## src/rtl/branch_ctrl.sv

```systemverilog
// Program sequencer: owns the PC, resolves conditional branches through a
// loadable target table and runs the Start/Done handshake with the harness.
//
// state | meaning
// ------+--------------------------------------------------------------
// IDLE  | waiting for Start, PC held at 0
// RUN   | fetching: halt, taken branch or sequential PC advance
// DONE  | halted, PC frozen until Start is released
module branch_ctrl #(
  parameter int PC_W   = 10,
  parameter int LUT_AW = 4
) (
  input  logic              Clk,
  input  logic              Res,
  input  logic              Start,
  input  logic              Halt,
  input  logic              BrEn,
  input  logic [2:0]        BrCond,
  input  logic [LUT_AW-1:0] BrIdx,
  input  logic              Carry,
  input  logic              SCarry,
  input  logic              gtFlag,
  input  logic              LutWe,
  input  logic [LUT_AW-1:0] LutAddr,
  input  logic [PC_W-1:0]   LutData,
  output logic [PC_W-1:0]   PC,
  output logic              Taken,
  output logic              FlagClr,
  output logic              Busy,
  output logic              Done
);

  localparam int LUT_N = 2 ** LUT_AW;

  typedef enum logic [1:0] {
    IDLE = 2'd0,
    RUN  = 2'd1,
    DONE = 2'd2
  } state_t;

  state_t          state, state_nxt;
  logic [PC_W-1:0] pc_nxt;
  logic            taken_nxt;
  logic            cond_true;
  logic            br_take;
  logic [PC_W-1:0] lut [LUT_N];

  always_comb begin
    cond_true = 1'b0;
    case (BrCond)
      3'b000:  cond_true = 1'b1;
      3'b001:  cond_true = Carry;
      3'b010:  cond_true = !Carry;
      3'b011:  cond_true = SCarry;
      3'b100:  cond_true = gtFlag;
      3'b101:  cond_true = !gtFlag;
      3'b110:  cond_true = Carry | gtFlag;
      default: cond_true = 1'b0;
    endcase
  end

  // Halt has priority, so a halting instruction never consumes the flags.
  assign br_take = (state == RUN) && BrEn && !Halt && cond_true;
  assign FlagClr = br_take;
  assign Busy    = (state == RUN);
  assign Done    = (state == DONE);

  always_ff @(posedge Clk or negedge Res) begin
    if (!Res) begin
      state <= IDLE;
      PC    <= '0;
      Taken <= 1'b0;
    end else begin
      state <= state_nxt;
      PC    <= pc_nxt;
      Taken <= taken_nxt;
    end
  end

  always_comb begin
    state_nxt = state;
    pc_nxt    = PC;
    taken_nxt = 1'b0;
    case (state)
      IDLE: begin
        pc_nxt = '0;
        if (Start) state_nxt = RUN;
      end
      RUN: begin
        if (Halt) begin
          state_nxt = DONE;
        end else if (br_take) begin
          pc_nxt    = lut[BrIdx];
          taken_nxt = 1'b1;
        end else begin
          pc_nxt = PC + PC_W'(1);
        end
      end
      DONE: begin
        if (!Start) begin
          state_nxt = IDLE;
          pc_nxt    = '0;
        end
      end
      default: begin
        state_nxt = IDLE;
        pc_nxt    = '0;
      end
    endcase
  end

  // Branch reads the combinational table output, so a same-edge write lands
  // after the read and the branch sees the old entry.
  always_ff @(posedge Clk or negedge Res) begin
    if (!Res) begin
      for (int i = 0; i < LUT_N; i++) lut[i] <= '0;
    end else if (LutWe) begin
      lut[LutAddr] <= LutData;
    end
  end

endmodule

```

## config.mk

```make
export PLATFORM = ihp-sg13g2
export DESIGN_NAME = branch_ctrl
export DESIGN_NICKNAME = d
export VERILOG_FILES = /design/src/rtl/branch_ctrl.sv
export SDC_FILE = /design/constraint.sdc
export NUM_CORES = 1
export LEC_CHECK = 0
export ABC_CLOCK_PERIOD_IN_PS = 1500
export BUFFER_PORTS_ARGS = -buffer_cell sg13g2_buf_2
export CAP_MARGIN = 20
export CORE_UTILIZATION = 60
export CTS_CLUSTER_SIZE = 8
export DETAILED_ROUTE_END_ITERATION = 10
export GPL_TIMING_DRIVEN = 0
export PLACE_DENSITY_LB_ADDON = 0.08
export RECOVER_POWER = 50
export SYNTH_ARGS = -nofsm -noshare
export SYNTH_HDL_FRONTEND = slang
export SYNTH_SLANG_ARGS = --single-unit
export TNS_END_PERCENT = 1
```

## constraint.sdc

```tcl
create_clock -name Clk -period 1.5 [get_ports Clk]
set_input_delay 0.225 -clock Clk [delete_from_list [all_inputs] [get_ports Clk]]
set_output_delay 0.225 -clock Clk [all_outputs]
set_load 0.03 [all_outputs]
```

## ihp-sg13g2_excerpts/config.mk

```make
# From ihp-sg13g2/config.mk (excerpt)
# A value set with ?= is a default, which the design's own settings replace.
export DONT_USE_CELLS += \
sg13g2_lgcp_1 \
sg13g2_sighold \
sg13g2_slgcp_1 \
sg13g2_dfrbp_2
export MIN_ROUTING_LAYER    ?= Metal2
export MAX_ROUTING_LAYER    ?= Metal5
```

## ihp-sg13g2_excerpts/tech.lef

```lef
# From ihp-sg13g2/lef/sg13g2_tech.lef (excerpt)
LAYER Metal1
  TYPE ROUTING ;
  DIRECTION HORIZONTAL ;
  PITCH 0.42 ;
  WIDTH 0.16 ;
END Metal1
LAYER Metal2
  TYPE ROUTING ;
  DIRECTION VERTICAL ;
  PITCH 0.48 ;
  WIDTH 0.20 ;
END Metal2
LAYER Metal3
  TYPE ROUTING ;
  DIRECTION HORIZONTAL ;
  PITCH 0.42 ;
  WIDTH 0.20 ;
END Metal3
LAYER Metal4
  TYPE ROUTING ;
  DIRECTION VERTICAL ;
  PITCH 0.48 ;
  WIDTH 0.20 ;
END Metal4
LAYER Metal5
  TYPE ROUTING ;
  DIRECTION HORIZONTAL ;
  PITCH 0.42 ;
  WIDTH 0.20 ;
END Metal5
# From ihp-sg13g2/lef/sg13g2_stdcell.lef (excerpt)
SITE CoreSite
  CLASS CORE ;
  SIZE 0.48 BY 3.78 ;
END CoreSite
```

## ihp-sg13g2_excerpts/setRC.tcl

```tcl
# From ihp-sg13g2/setRC.tcl (excerpt)
# Resistance in kohm and capacitance in pF, per um of wire. Final timing uses extracted values instead.
set_layer_rc -layer Metal2 -resistance 2.53519E-03 -capacitance 1.69121E-04
set_layer_rc -layer Metal3 -resistance 1.54329E-03 -capacitance 1.82832E-04
set_layer_rc -layer Metal4 -resistance 6.31424E-04 -capacitance 1.66454E-04
set_layer_rc -layer Metal5 -resistance 6.84051E-04 -capacitance 8.57431E-05
set_wire_rc -signal -resistance 2.07259E-03 -capacitance 1.73072E-04
set_wire_rc -clock -resistance 2.48603E-03 -capacitance 1.44812E-04
```

## ihp-sg13g2_excerpts/cells.lib

```liberty
/* Parts of the Liberty data used for synthesis and timing (excerpt, values as in the source).
   Cells: for some kinds of gate, the type with the most total area after synthesis of run 1. It
   also covers part of the worst setup path after synthesis of run 1. Delay tables are given for
   some arcs of that path, cut to the rows and columns near its slews and loads. Other cells,
   attributes and tables are omitted. */
/* ihp-sg13g2/lib/sg13g2_stdcell_typ_1p20V_25C.lib */
library (sg13g2_stdcell_typ_1p20V_25C) {
  delay_model : table_lookup;
  capacitive_load_unit (1,pf);
  leakage_power_unit : "1pW";
  time_unit : "1ns";
  voltage_unit : "1V";
  nom_temperature : 25;
  nom_voltage : 1.2;
  operating_conditions (sg13g2_stdcell_typ_1p20V_25C) {
    process : 1;
    temperature : 25;
    voltage : 1.2;
  }
  lu_table_template (TIMING_DELAY_7x7ds1) {
    variable_1 : input_net_transition;
    variable_2 : total_output_net_capacitance;
  }
  cell (sg13g2_buf_8) {
    area : 23.5872;
    cell_leakage_power : 692.69;
    pin (X) {
      direction : "output";
      function : "A";
      timing () {
        related_pin : "A";
        timing_sense : positive_unate;
        timing_type : combinational;
        cell_rise (TIMING_DELAY_7x7ds1) {
          index_1 ("0.0966, 0.174, 0.3294");
          index_2 ("0.001, 0.1872");
          values ( \
            "0.0936785, 0.167695", \
            "0.118276, 0.194256", \
            "0.153844, 0.234287" \
          );
        }
      }
    }
    pin (A) {
      direction : "input";
      capacitance : 0.00856578;
      rise_capacitance : 0.00870885;
      fall_capacitance : 0.00842272;
    }
  }
  cell (sg13g2_dfrbpq_1) {
    area : 48.9888;
    cell_leakage_power : 510.516;
    pin (Q) {
      direction : "output";
      function : "IQ";
      timing () {
        related_pin : "CLK";
        timing_sense : non_unate;
        timing_type : rising_edge;
        cell_rise (TIMING_DELAY_7x7ds1) {
          index_1 ("0.0186, 0.0966");
          index_2 ("0.001, 0.0234, 0.039");
          values ( \
            "0.156312, 0.221556, 0.264872", \
            "0.193883, 0.259702, 0.303134" \
          );
        }
      }
    }
    pin (CLK) {
      direction : "input";
      capacitance : 0.00276968;
      rise_capacitance : 0.00296935;
      fall_capacitance : 0.00253673;
    }
    pin (D) {
      direction : "input";
      capacitance : 0.00141962;
      rise_capacitance : 0.00140953;
      fall_capacitance : 0.00142972;
    }
    pin (RESET_B) {
      direction : "input";
      capacitance : 0.00508666;
      rise_capacitance : 0.00509659;
      fall_capacitance : 0.00507838;
    }
    ff (IQ,IQN) {
      clear : "RESET_B'";
      clocked_on : "CLK";
      next_state : "D";
    }
  }
  cell (sg13g2_mux2_1) {
    area : 18.144;
    cell_leakage_power : 246.339;
    pin (X) {
      direction : "output";
      function : "(!S*A0)+(S*A1)";
    }
    pin (A0) {
      direction : "input";
      capacitance : 0.00278055;
      rise_capacitance : 0.00282301;
      fall_capacitance : 0.00273808;
    }
    pin (A1) {
      direction : "input";
      capacitance : 0.00288461;
      rise_capacitance : 0.0029269;
      fall_capacitance : 0.00284232;
    }
    pin (S) {
      direction : "input";
      capacitance : 0.00505031;
      rise_capacitance : 0.00509659;
      fall_capacitance : 0.00500403;
    }
  }
  cell (sg13g2_nand4_1) {
    area : 10.8864;
    pin (Y) {
      direction : "output";
      function : "!(A*B*C*D)";
      timing () {
        related_pin : "D";
        timing_sense : negative_unate;
        timing_type : combinational;
        cell_fall (TIMING_DELAY_7x7ds1) {
          index_1 ("0.0966, 0.174");
          index_2 ("0.001, 0.0234, 0.039");
          values ( \
            "0.108794, 0.289985, 0.412895", \
            "0.1265, 0.313436, 0.436884" \
          );
        }
      }
    }
    pin (A) {
      direction : "input";
      capacitance : 0.00287103;
      rise_capacitance : 0.00290247;
      fall_capacitance : 0.00283958;
    }
    pin (B) {
      direction : "input";
      capacitance : 0.00301034;
      rise_capacitance : 0.00310698;
      fall_capacitance : 0.00291369;
    }
    pin (C) {
      direction : "input";
      capacitance : 0.00302907;
      rise_capacitance : 0.00313842;
      fall_capacitance : 0.00291972;
    }
    pin (D) {
      direction : "input";
      capacitance : 0.00299934;
      rise_capacitance : 0.00312127;
      fall_capacitance : 0.00287742;
    }
  }
  cell (sg13g2_nor2_1) {
    area : 7.2576;
    pin (Y) {
      direction : "output";
      function : "!(A+B)";
      timing () {
        related_pin : "B";
        timing_sense : negative_unate;
        timing_type : combinational;
        cell_rise (TIMING_DELAY_7x7ds1) {
          index_1 ("0.0966, 0.174");
          index_2 ("0.001, 0.0234");
          values ( \
            "0.0583183, 0.203188", \
            "0.0706742, 0.236449" \
          );
        }
      }
    }
    pin (A) {
      direction : "input";
      capacitance : 0.00304068;
      rise_capacitance : 0.00301218;
      fall_capacitance : 0.00306918;
    }
    pin (B) {
      direction : "input";
      capacitance : 0.00291906;
      rise_capacitance : 0.00299277;
      fall_capacitance : 0.00284534;
    }
  }
}
```

== Cells and area after synthesis of run 1, for the excerpt's cell types ==
{| class="wikitable"
|+ Instances and area
! cell type !! count !! area (um^2)
|-
| dfrbpq_1 || 173 || 8,475.1
|-
| mux2_1 || 177 || 3,211.5
|-
| buf_8 || 9 || 212.3
|-
| nand4_1 || 19 || 206.8
|-
| nor2_1 || 18 || 130.6
|-
| types not in the excerpt (29) || 187 || 2,922.7
|-
| total || 583 || 15,159.0
|}

== Worst setup path after synthesis of run 1, arc by arc ==
No wires, ideal clock.

* Path type: register to register
* Launch clock arrival: 0.0000 ns

{| class="wikitable"
|+ Arcs
! cell type !! pins !! edge in and out !! input slew (ns) !! fanout !! load capacitance (pF) !! arc delay (ns) !! output arrival (ns)
|-
| dfrbpq_1 || CLK -> Q || rise -> rise || 0.0000 || 2 || 0.0387 || 0.2549 || 0.2549
|-
| buf_8 || A -> X || rise -> rise || 0.1644 || 7 || 0.0206 || 0.1232 || 0.3782
|-
| nand3_1 || A -> Y || rise -> fall || 0.0308 || 3 || 0.0080 || 0.0913 || 0.4695
|-
| nor2_1 || B -> Y || fall -> rise || 0.1088 || 3 || 0.0093 || 0.1153 || 0.5847
|-
| nand4_1 || D -> Y || rise -> fall || 0.1074 || 2 || 0.0052 || 0.1450 || 0.7297
|-
| or4_2 || D -> X || fall -> fall || 0.1147 || 1 || 0.0029 || 0.2233 || 0.9530
|-
| nand4_1 || D -> Y || fall -> rise || 0.0521 || 1 || 0.0014 || 0.0498 || 1.0028
|}

* Data arrival time: 1.0028 ns
* Data required time: 1.3784 ns
* Path slack: 0.3756 ns

==> summary.md, run 1 <==
| Metric | Value |
|---|---|
| Fin Clk Skew | approximately 4.8 ps |
| Setup repair after global routing missed its margin | yes |
| Critical path type | register to output port |
| I/O pins | 44 |
| Highest-count cells in the layout ignoring fill and taps | 177 x sg13g2_mux2_1, 173 x sg13g2_dfrbpq_1, 111 x sg13g2_buf_1, 42 x sg13g2_buf_8, 40 x sg13g2_mux4_1 |
| Metal3 layer wire length in the routed design | ~14 mm |
| Area of the multi-input gates | between 5000 and 6000 µm² |
| Placed instance count | around 680 |
| Sequential share of the synthesized area | 55.9% |
| Number of tapcells | 0 |
| Post-route non-filler standard cell count | 745 |
| Post-synthesis register bit count | ~170 |
| Place WS | -998 ps |
| Maximum ir drop on the vdd rail | between 0.015 and 0.02 V |
| Core Region | between 20000 and 25000 µm² |
| Residual antenna-violating net count after detailed routing | 0 |
| Clock-pin slew on the worst setup and hold paths | around 20 ps |
| Slowest cell on crit path | sg13g2_dfrbpq_1 |
| Routed wirelength normalized by instance count | 40.9 µm |
| Number of H-tree levels | 5 |
| Global placement routability congestion | about 0.5 |
| Endpoint arrival time on the critical path | around 1300 ps |
| Input/output buffers | 27 |
| Wire length on Metal2 | roughly 15 mm |
| Gr ovfl total | 0 |
| Delay contributed by the slowest stage of the critical path | ~190 ps |
| Clock Tree Buf Depth | 3 |
| First-pass DRT Iterations | 4 |
| Total number of yosys warnings | 1 |
| GRT Util Overall | 11.1% |
| Detailed-placement wirelength estimate | ~22 mm |
| HP Class | input port to register |
| Clock sink count | 173 |
| Violations in the final reports | max-fanout violations |
| Tcrit/Tclk final | roughly 99% |
| Routed wire length | 30.5 mm |
| Nature of the critical path endpoint | output port |
| Number of hold buffers added after cts | 0 |
| Post-Syn Area per Cell | 26.0 µm² |
| Measured slew at the worst slew-check pin | ~400 ps |
| Top_reg_cell synth | sg13g2_dfrbpq_1 |
| Filler cell count in the final layout | between 900 and 1000 |
| Cell family contributing the most delay on the critical path | simple AND/OR/NAND/NOR gates |
| Total negative slack for setup checks | 0 ps |
| Data required time at the worst endpoint | ~1300 ps |
| Highest attainable clock frequency | a little under 0.7 GHz |
| Setup slack of the critical path after layout | ~12 ps |
| Slew Limit Fails | 0 |
| 1st-iter DRT viols | 323 |
| Wire length of the first global-routing pass | between 40 and 50 mm |
| Layout-stage area growth over the synthesis result | 15.4% |
| Pins over their fanout limit | 1 |
| Library cells used by synthesis | 34 |
| Number of inserted diodes | 0 |
| Outcome | finished with violations |
| Number of max-cap violations | 0 |
| Via count of the first global-routing pass | between 5000 and 6000 |
| Number of cells produced by synthesis | 583 |
| Finished Core Util | 71.3% |
| Buffer type at the clock tree root | sg13g2_buf_8 |
| Most frequent standard cell in the layout excluding fill and tap cells | sg13g2_mux2_1 |
| Total power | roughly 14 mW |
| Number of buffers inserted during clock tree synthesis | 49 |
| Detailed-route DRC error count | 0 |
| Fin nets | between 700 and 800 |
| Count of standard-cell rows | 41 |
| Die footprint | approximately 38000 µm² |
| Number of antenna violations at the first check in global routing | 0 |
| Die W | slightly below 200 µm |
| Metal4 wire length | 559 µm |
| Maximum fanout encountered on the critical timing path | 5 |
| Min Clock Period, post-route | between 1000 and 1500 ps |
| Net count after synthesis | 613 |
| TritonCTS clock tree | built |
| Worst-skew pair later-pin latency | approximately 370 ps |
| Critical path buffer and inverter count | 4 |
| Setup crit start kind | register |
| Post-route cell area | around 17000 µm² |
| Share of layout cells above drive strength 1 | 14.6% |
| Post-synthesis instance area | around 15000 µm² |
| Die Y | just under 200 µm |
| Leakage component of the power | roughly 600 nW |
| Worst hold slack across all endpoints | 52.5 ps |
| Pin count of the biggest net entering global routing | 17 |
| Worst slew margin relative to its limit | between 80% and 90% |
| Total number of vias | ~5500 |
| Vias per Instance | about 7.4 |
| Highest signal layer in the routed design | Metal4 |
| Sequential cell area | about 8500 µm² |
| Cell chain of the critical path | nand2b_2, nor2_2, nand4_1, buf_4, inv_8, buf_16, buf_2 |
| Power per standard cell area | 825 nW/µm² |
| Number of setup violations in the final report | 0 |
| Area after DPL | about 16000 µm² |
| Hold violation total from the final report | 0 |
| Effective utilization at floorplan | between 60% and 70% |
## cells by family after synthesis
group                  count (synthesis)  synth area share (%)
AND/OR/NAND/NOR                      107                  6.65
AO/OA/AOI/OAI                         18                  1.23
buffers and inverters                 66                  4.70
multiplexers                         219                  31.5
flip-flops                           173                  55.9
## what timing repair did
action | 4_1_cts | 5_1_grt
setup buffers | 0 | 4
pin swaps | 0 | 2
setup endpoints to repair | 11 | 7
resized for setup | 6 | 2
## tightest hold or removal path: stages
cell and delay (ps):
sg13g2_buf_2 60, sg13g2_nand2b_1 40, sg13g2_a21oi_1 60
## power breakdown
part           total, mW  internal [mW]  switching, mW
Sequential          7.99           7.60          0.393
Combinational       1.74           1.02          0.712
Clock               4.72           3.19           1.53
Total               14.4           11.8           2.63
## final cells by class
class,count,share of cell area (%)
inverters,9,0.363
repair buffers,100,4.52
clock inverters,13,0.404
flip-flops and latches,173,48.4
clock buffers,49,8.60
multi-input cells,344,34.1
plain buffers,57,3.55
## Yosys cell counts, drive strengths merged, types with 3 or more instances
| master | instances | area share (%) |
|---|---|---|
| mux2 | 179 | 21 |
| nor2 | 19 | 0.93 |
| buf | 57 | 4.3 |
| inv | 9 | 0.42 |
| a21oi | 3 | 0.18 |
| nand3b | 3 | 0.25 |
| and2 | 5 | 0.30 |
| dfrbpq | 173 | 56 |
| nor3 | 6 | 0.36 |
| or2 | 3 | 0.19 |
| o21ai | 5 | 0.30 |
| or4 | 5 | 0.54 |
| nand2b | 12 | 0.75 |
| a22oi | 8 | 0.57 |
| nand4 | 19 | 1.4 |
| mux4 | 40 | 10 |
| nor2b | 8 | 0.50 |
| nand3 | 10 | 0.60 |
| nand2 | 16 | 0.79 |
## final timing paths
kind / from / endpoint / slack [ps] / cells after the start
max in group asynchronous: Res / lut[121] / 520 / 5
setup reg to reg: state[1] / PC[1] / 100 / 9
hold / removal: Start / state[0] / 50 / 3
hold reg to reg: state[1] / state[0] / 280 / 1
setup / recovery: state[1] / FlagClr / 10 / 7
min in group asynchronous: Res / lut[77] / 260 / 2
## sequential cells by signal, indices dropped and copies added, names as in the netlist
register,cells
PC,10
Taken,1
lut,160
state,2
## layer usage
layer   global-route usage [%]  vias up
Metal1                       -     2644
Metal3                    18.8      116
Metal2                    26.3     2753
Metal5                       0        -
Metal4                       0        0
Power figures use the tool's default switching activity.
==> inputs of run 2 (changes only) <==
Settings changed: CORE_MARGIN from default to 18, PLACE_DENSITY from default to 0.82, PLACE_DENSITY_LB_ADDON 0.08 to default.
==> run 2 against run 1 <==
The flow still finishes with violations (max-fanout violations); non-clock buffer count increased by 1; clock skew rose by 6.5 ps; sequential power about the same; clock-buffer cell count unchanged; first-iteration DRC count up 29%; total power increased by 0.11%; hold slack worse by 5.2 ps; critical path depth grew 3; highest routed layer is now Metal5.
==> summary.md, run 2 (synthesized netlist as in run 1, its figures left out) <==
| Metric | Value |
|---|---|
| Outcome | finished with violations |
| Violations in the final reports | max-fanout violations |
| Routed wirelength normalized by instance count | 40.7 µm |
| Tcrit/Tclk final | between 90 and 100% |
| GRT Util Overall | 10.8% |
| Clock-pin slew on the worst setup and hold paths | approximately 30 ps |
| Worst-skew pair later-pin latency | 380 ps |
| Finished Core Util | 71.3% |
| I/O pins | 44 |
| Total number of vias | between 5000 and 6000 |
| Clock sink count | about 170 |
| Detailed-placement wirelength estimate | 22.1 mm |
| Measured slew at the worst slew-check pin | ~380 ps |
| Gr ovfl total | 0 |
| Worst slew margin relative to its limit | 84.8% |
| Switching power | approximately 2.6 mW |
| Clock Power Share | around a third |
| Pins over their fanout limit | 1 |
| Setup crit start kind | input port |
| Internal power consumption | about 12 mW |
| Maximum ir drop on the vdd rail | around 0.0075 V |
| Global-route track usage on Metal3 | between 10% and 20% |
| Via count of the first global-routing pass | roughly 5900 |
| Register with the highest flop count | lut |
| Leakage component of the power | 595 nW |
| Fin nets | 765 |
| Highest attainable clock frequency | ~0.70 GHz |
| First-pass DRT Iterations | 5 |
| Die footprint | roughly 38000 µm² |
| Setup repair after global routing missed its margin | no |
| Pin count of the biggest net entering global routing | 17 |
| 1st-iter DRT viols | between 400 and 500 |
| Number of setup violations in the final report | 0 |
| Fraction of power spent switching nets | between 10% and 20% |
| Number of tapcells | 0 |
| Clock Tree Buf Depth | 3 |
| Hold violation total from the final report | 0 |
| TritonCTS clock tree | built |
| Number of buffers inserted during clock tree synthesis | just under 50 |
| Global placement routability congestion | about 0.51 |
| Routing usage on Metal2 | a little over a quarter |
| Number of H-tree levels | 5 |
| Input/output buffers | 27 |
| Routed wire length | ~30 mm |
| Most frequent standard cell in the layout excluding fill and tap cells | sg13g2_mux2_1 |
| Maximum fanout encountered on the critical timing path | 8 |
| Nature of the critical path endpoint | register |
| Die Y | approximately 190 µm |
| Effective utilization at floorplan | around 60% |
| Vias per Instance | 7.49 |
| Detailed-route DRC error count | 0 |
| Share of layout cells above drive strength 1 | roughly 14% |
| Residual antenna-violating net count after detailed routing | 0 |
| Critical path type | input port to register |
| Part of the total power dissipated in combinational logic | between 10% and 20% |
| Count of standard-cell rows | 41 |
| Slew Limit Fails | 0 |
| Wire length of the first global-routing pass | roughly 46 mm |
| Die W | 195 µm |
| Metal4 usage in global routing | 0.313% |
| Max FFs per register | 160 |
| Layout-stage area growth over the synthesis result | 15.5% |
| Endpoint arrival time on the critical path | between 1500 and 2000 ps |
| Highest-count cells in the layout ignoring fill and taps | 177 x sg13g2_mux2_1, 172 x sg13g2_dfrbpq_1, 116 x sg13g2_buf_1, 43 x sg13g2_buf_8, 40 x sg13g2_mux4_1 |
| Buffer type at the clock tree root | sg13g2_buf_8 |
| Core Region | between 20000 and 25000 µm² |
| Power per standard cell area | ~830 nW/µm² |
| Regs by FF count | lut x160, PC x10, state x2 |
| HP Class | input port to register |
| Relative contribution of sequential cells to total power | 55.4% |
| Min Clock Period, post-route | between 1000 and 1500 ps |
| Filler cell count in the final layout | 949 |
| Total negative slack for setup checks | 0 ps |
| Data required time at the worst endpoint | approximately 1700 ps |
| Number of max-cap violations | 0 |
| Number of inserted diodes | 0 |
| GRT busiest layer | Metal2 |
| Number of antenna violations at the first check in global routing | 0 |
| Fin Clk Skew | around 11 ps |
run 2: power groups by stage:
stage | Clock (mW) | Sequential, mW | Combinational, mW
2_1_floorplan | 0 | 7.93 | 1.25
3_3_place_gp | 0 | 8.00 | 1.60
3_5_place_dp | 0 | 8.03 | 1.72
4_1_cts | 4.70 | 7.99 | 1.74
5_1_grt | 4.92 | 8.07 | 1.88
6_report | 4.70 | 8.00 | 1.76
run 2: worst paths after layout:
kind                                from        to  slack [ps]  depth (start not counted)
worst max-delay path            BrIdx[2]     PC[8]          70                         10
worst min-delay path               Start  state[0]          50                          3
worst max register to register  state[1]     PC[1]         230                          6
worst min register to register  state[1]  state[0]         260                          1
max in group asynchronous            Res   lut[76]         460                          5
min in group asynchronous            Res  state[1]         400                          3
run 2: repair_timing:
| action | CTS | global route |
|---|---|---|
| pin swaps | 1 | 2 |
| resized for setup | 8 | 3 |
| hold buffers | 0 | 0 |
| setup buffers | 1 | 4 |
| endpoints found under the setup margin | 11 | 3 |
run 2: metal layers:
metal | wire length (µm) | share of wire (%)
Metal4 | 1250 | 4.1
Metal2 | 15400 | 51
Metal5 | 29 | 0.096
Metal3 | 13700 | 45
run 2: worst max-delay path, cell delays in order:
cell	delay, ps
sg13g2_buf_8	60
sg13g2_buf_4	170
sg13g2_buf_8	120
sg13g2_buf_4	160
sg13g2_buf_8	110
sg13g2_buf_2	210
sg13g2_mux4_1	300
sg13g2_a22oi_1	110
sg13g2_a21o_1	130
sg13g2_nand3_1	70
run 2: per-stage QoR:
step	power [mW]	hold slack, ps	cells	cell area [µm²]	setup WS (ps)
floorplan	9.18	246	583	15200	376
global placement	9.61	253	610	15400	-948
detailed placement	9.75	270	679	15900	-1030
CTS	14.4	31.7	742	17500	8.81
global route	14.9	51.2	746	17500	6.78
finish	14.5	47.3	746	17500	69.5
run 2: layout make-up:
| type | count | area [µm²] | area share, % |
|---|---|---|---|
| sequential | 173 | 8480 | 48.4 |
| multi-input combinational | 344 | 5970 | 34.1 |
| clock buffer | 49 | 1500 | 8.59 |
| timing repair buffer | 101 | 806 | 4.60 |
| buffer | 57 | 621 | 3.54 |
| clock inverter | 13 | 70.8 | 0.404 |
| inverter | 9 | 63.5 | 0.363 |
==> inputs of run 3 (changes only) <==
Settings changed: ABC_CLOCK_PERIOD_IN_PS 1500 to 1200, CORE_UTILIZATION 60 to 54, PLACE_DENSITY 0.82 to 0.77.
Clock period 1.5 ns to 1.2 ns, I/O delays scaled along.
==> run 3 against run 2 <==
The flow finishes with violations (max-fanout violations, negative setup slack); clock skew shrank 6.8 ps; critical path depth is 4 lower; wire length rose by 2.3%; global-route usage fell by 0.66 points; non-clock buffer count grew 3; setup slack got worse by 110 ps; critical endpoint is now FlagClr; highest routed layer is now Metal4.
==> summary.md, run 3 (synthesized netlist as in run 1, its figures left out) <==
| Metric | Value |
|---|---|
| HP Class | input port to register |
| Post-route non-filler standard cell count | 749 |
| Pin count of the biggest net entering global routing | 17 |
| Hold violation total from the final report | 0 |
| GRT Util Overall | around 10% |
| Data required time at the worst endpoint | roughly 1000 ps |
| Critical path type | register to output port |
| Number of inserted diodes | 0 |
| Most frequent standard cell in the layout excluding fill and tap cells | sg13g2_mux2_1 |
| TritonCTS clock tree | built |
| Place WS | -1240 ps |
| Worst slew margin relative to its limit | between 80% and 90% |
| Critical path buffer and inverter count | 3 |
| Metal3 layer wire length in the routed design | 14.1 mm |
| Nature of the critical path endpoint | output port |
| First-pass DRT Iterations | 5 |
| Number of tapcells | 0 |
| 1st-iter DRT viols | about 360 |
| Clock Tree Buf Depth | 3 |
| Die W | ~200 µm |
| Power per standard cell area | between 1000 and 1500 nW/µm² |
| Detailed-placement wirelength estimate | 22.4 mm |
| Residual antenna-violating net count after detailed routing | 0 |
| Slowest cell on crit path | sg13g2_dfrbpq_2 |
| Tcrit/Tclk final | 103% |
| Pins over their fanout limit | 1 |
| I/O pins | 44 |
| Number of H-tree levels | 5 |
| Total negative slack for setup checks | -46.7 ps |
| Buffer type at the clock tree root | sg13g2_buf_8 |
| Number of max-cap violations | 0 |
| Cell family contributing the most delay on the critical path | simple AND/OR/NAND/NOR gates |
| Count of standard-cell rows | 44 |
| Input/output buffers | 27 |
| Routed wirelength normalized by instance count | 41.5 µm |
| Effective utilization at floorplan | about 55% |
| Wire length of the first global-routing pass | approximately 46 mm |
| Fin Clk Skew | 4.58 ps |
| Number of setup violations in the final report | 2 |
| Vias per Instance | 7.45 |
| Metal4 wire length | 1.33 mm |
| Setup crit start kind | register |
| Gr ovfl total | 0 |
| Max FFs per register | 160 |
| Filler cell count in the final layout | 1219 |
| Regs by FF count | lut x160, PC x10, state x2 |
| Endpoint arrival time on the critical path | 1060 ps |
| Violations in the final reports | max-fanout violations, negative setup slack |
| Number of antenna violations at the first check in global routing | 0 |
| Total number of vias | ~5600 |
| Global placement routability congestion | 0.504 |
| Layout-stage area growth over the synthesis result | 16.1% |
| Via count of the first global-routing pass | between 5000 and 6000 |
| Wire length on Metal2 | around 16 mm |
| Register with the highest flop count | lut |
| Detailed-route DRC error count | 0 |
| Die Y | around 200 µm |
| Maximum fanout encountered on the critical timing path | 4 |
| Cell chain of the critical path | nand2b_2, nor2_2, nand4_1, buf_4, inv_8, buf_16 |
| Core Region | around 28000 µm² |
| Number of buffers inserted during clock tree synthesis | between 40 and 50 |
| Maximum ir drop on the vdd rail | ~0.023 V |
| Placed instance count | 680 |
| Slew Limit Fails | 0 |
| Die footprint | a little over 40000 µm² |
| Highest-count cells in the layout ignoring fill and taps | 177 x sg13g2_mux2_1, 171 x sg13g2_dfrbpq_1, 112 x sg13g2_buf_1, 44 x sg13g2_buf_8, 40 x sg13g2_mux4_1 |
| Setup repair after global routing missed its margin | yes |
| Clock-pin slew on the worst setup and hold paths | 20 ps |
| Outcome | finished with violations |
| Leakage component of the power | between 700 and 800 nW |
| Total power | approximately 18 mW |
| Finished Core Util | 63.3% |
| Measured slew at the worst slew-check pin | around 400 ps |
| Highest attainable clock frequency | between 0.8 and 0.9 GHz |
| Worst-skew pair later-pin latency | approximately 370 ps |
| Setup slack of the critical path after layout | -38.0 ps |
| Delay contributed by the slowest stage of the critical path | approximately 180 ps |
| Routed wire length | 31.1 mm |
| Fin nets | about 770 |
| Share of layout cells above drive strength 1 | 15.2% |
| Clock sink count | about 170 |
| Min Clock Period, post-route | 1240 ps |
==> run 3: cell type report <==
| class | instances | area, µm² | area share [%] |
|---|---|---|---|
| Buffer | 56 | 575 | 3.27 |
| Clock buffer | 49 | 1500 | 8.55 |
| Clock inverter | 13 | 70.8 | 0.402 |
| Inverter | 9 | 67.1 | 0.382 |
| Multi-Input combinational cell | 344 | 5970 | 34.0 |
| Sequential cell | 173 | 8480 | 48.2 |
| Timing Repair Buffer | 105 | 924 | 5.25 |
==> run 3: final timing paths <==
| check | from | to | slack (ps) | cells after the start |
|---|---|---|---|---|
| setup reg to reg | state[1] | PC[1] | -10 | 8 |
| setup / recovery | state[1] | FlagClr | -40 | 6 |
| max in group asynchronous | Res | lut[119] | 290 | 5 |
| hold reg to reg | lut[4] | lut[4] | 310 | 1 |
| hold / removal | Halt | state[0] | 90 | 4 |
| min in group asynchronous | Res | lut[99] | 350 | 3 |
==> run 3: power breakdown <==
group	switching, mW	internal, mW	total, mW
clock	1.92	3.99	5.91
combinational	0.921	1.32	2.24
sequential	0.497	9.50	10.0
==> run 3: tightest hold or removal path, delay by kind of cell <==
kind	cells	cell delay [ps]
AND/OR/NAND/NOR	1	50
AO/OA/AOI/OAI	1	60
buffers and inverters	2	140
==> run 3: routing by layer <==
metal / GRT usage, % / vias to the layer above / part of all wire, %
Metal4: 0.378 / 0 / 4.3
Metal3: 16.1 / 187 / 45
Metal2: 25.1 / 2752 / 50
Metal1: - / 2640 / -
Metal5: 0 / - / 0
==> run 3: repair_timing <==
| action | CTS | global route |
|---|---|---|
| setup endpoints to repair | 11 | 11 |
| pin swaps | 2 | 1 |
| hold buffers | 1 | 0 |
| endpoints found under the hold margin | 1 | 0 |
| setup buffers | 6 | 1 |
| gates cloned | 0 | 0 |
| gates resized for setup | 21 | 4 |
==> run 3: through the flow <==
stage / hold slack [ps] / area, µm²
5_1_grt: 70.4 / 17600
3_3_place_gp: 256 / 15400
3_5_place_dp: 273 / 15900
2_1_floorplan: 246 / 15200
6_report: 92.4 / 17600
4_1_cts: 58.6 / 17600
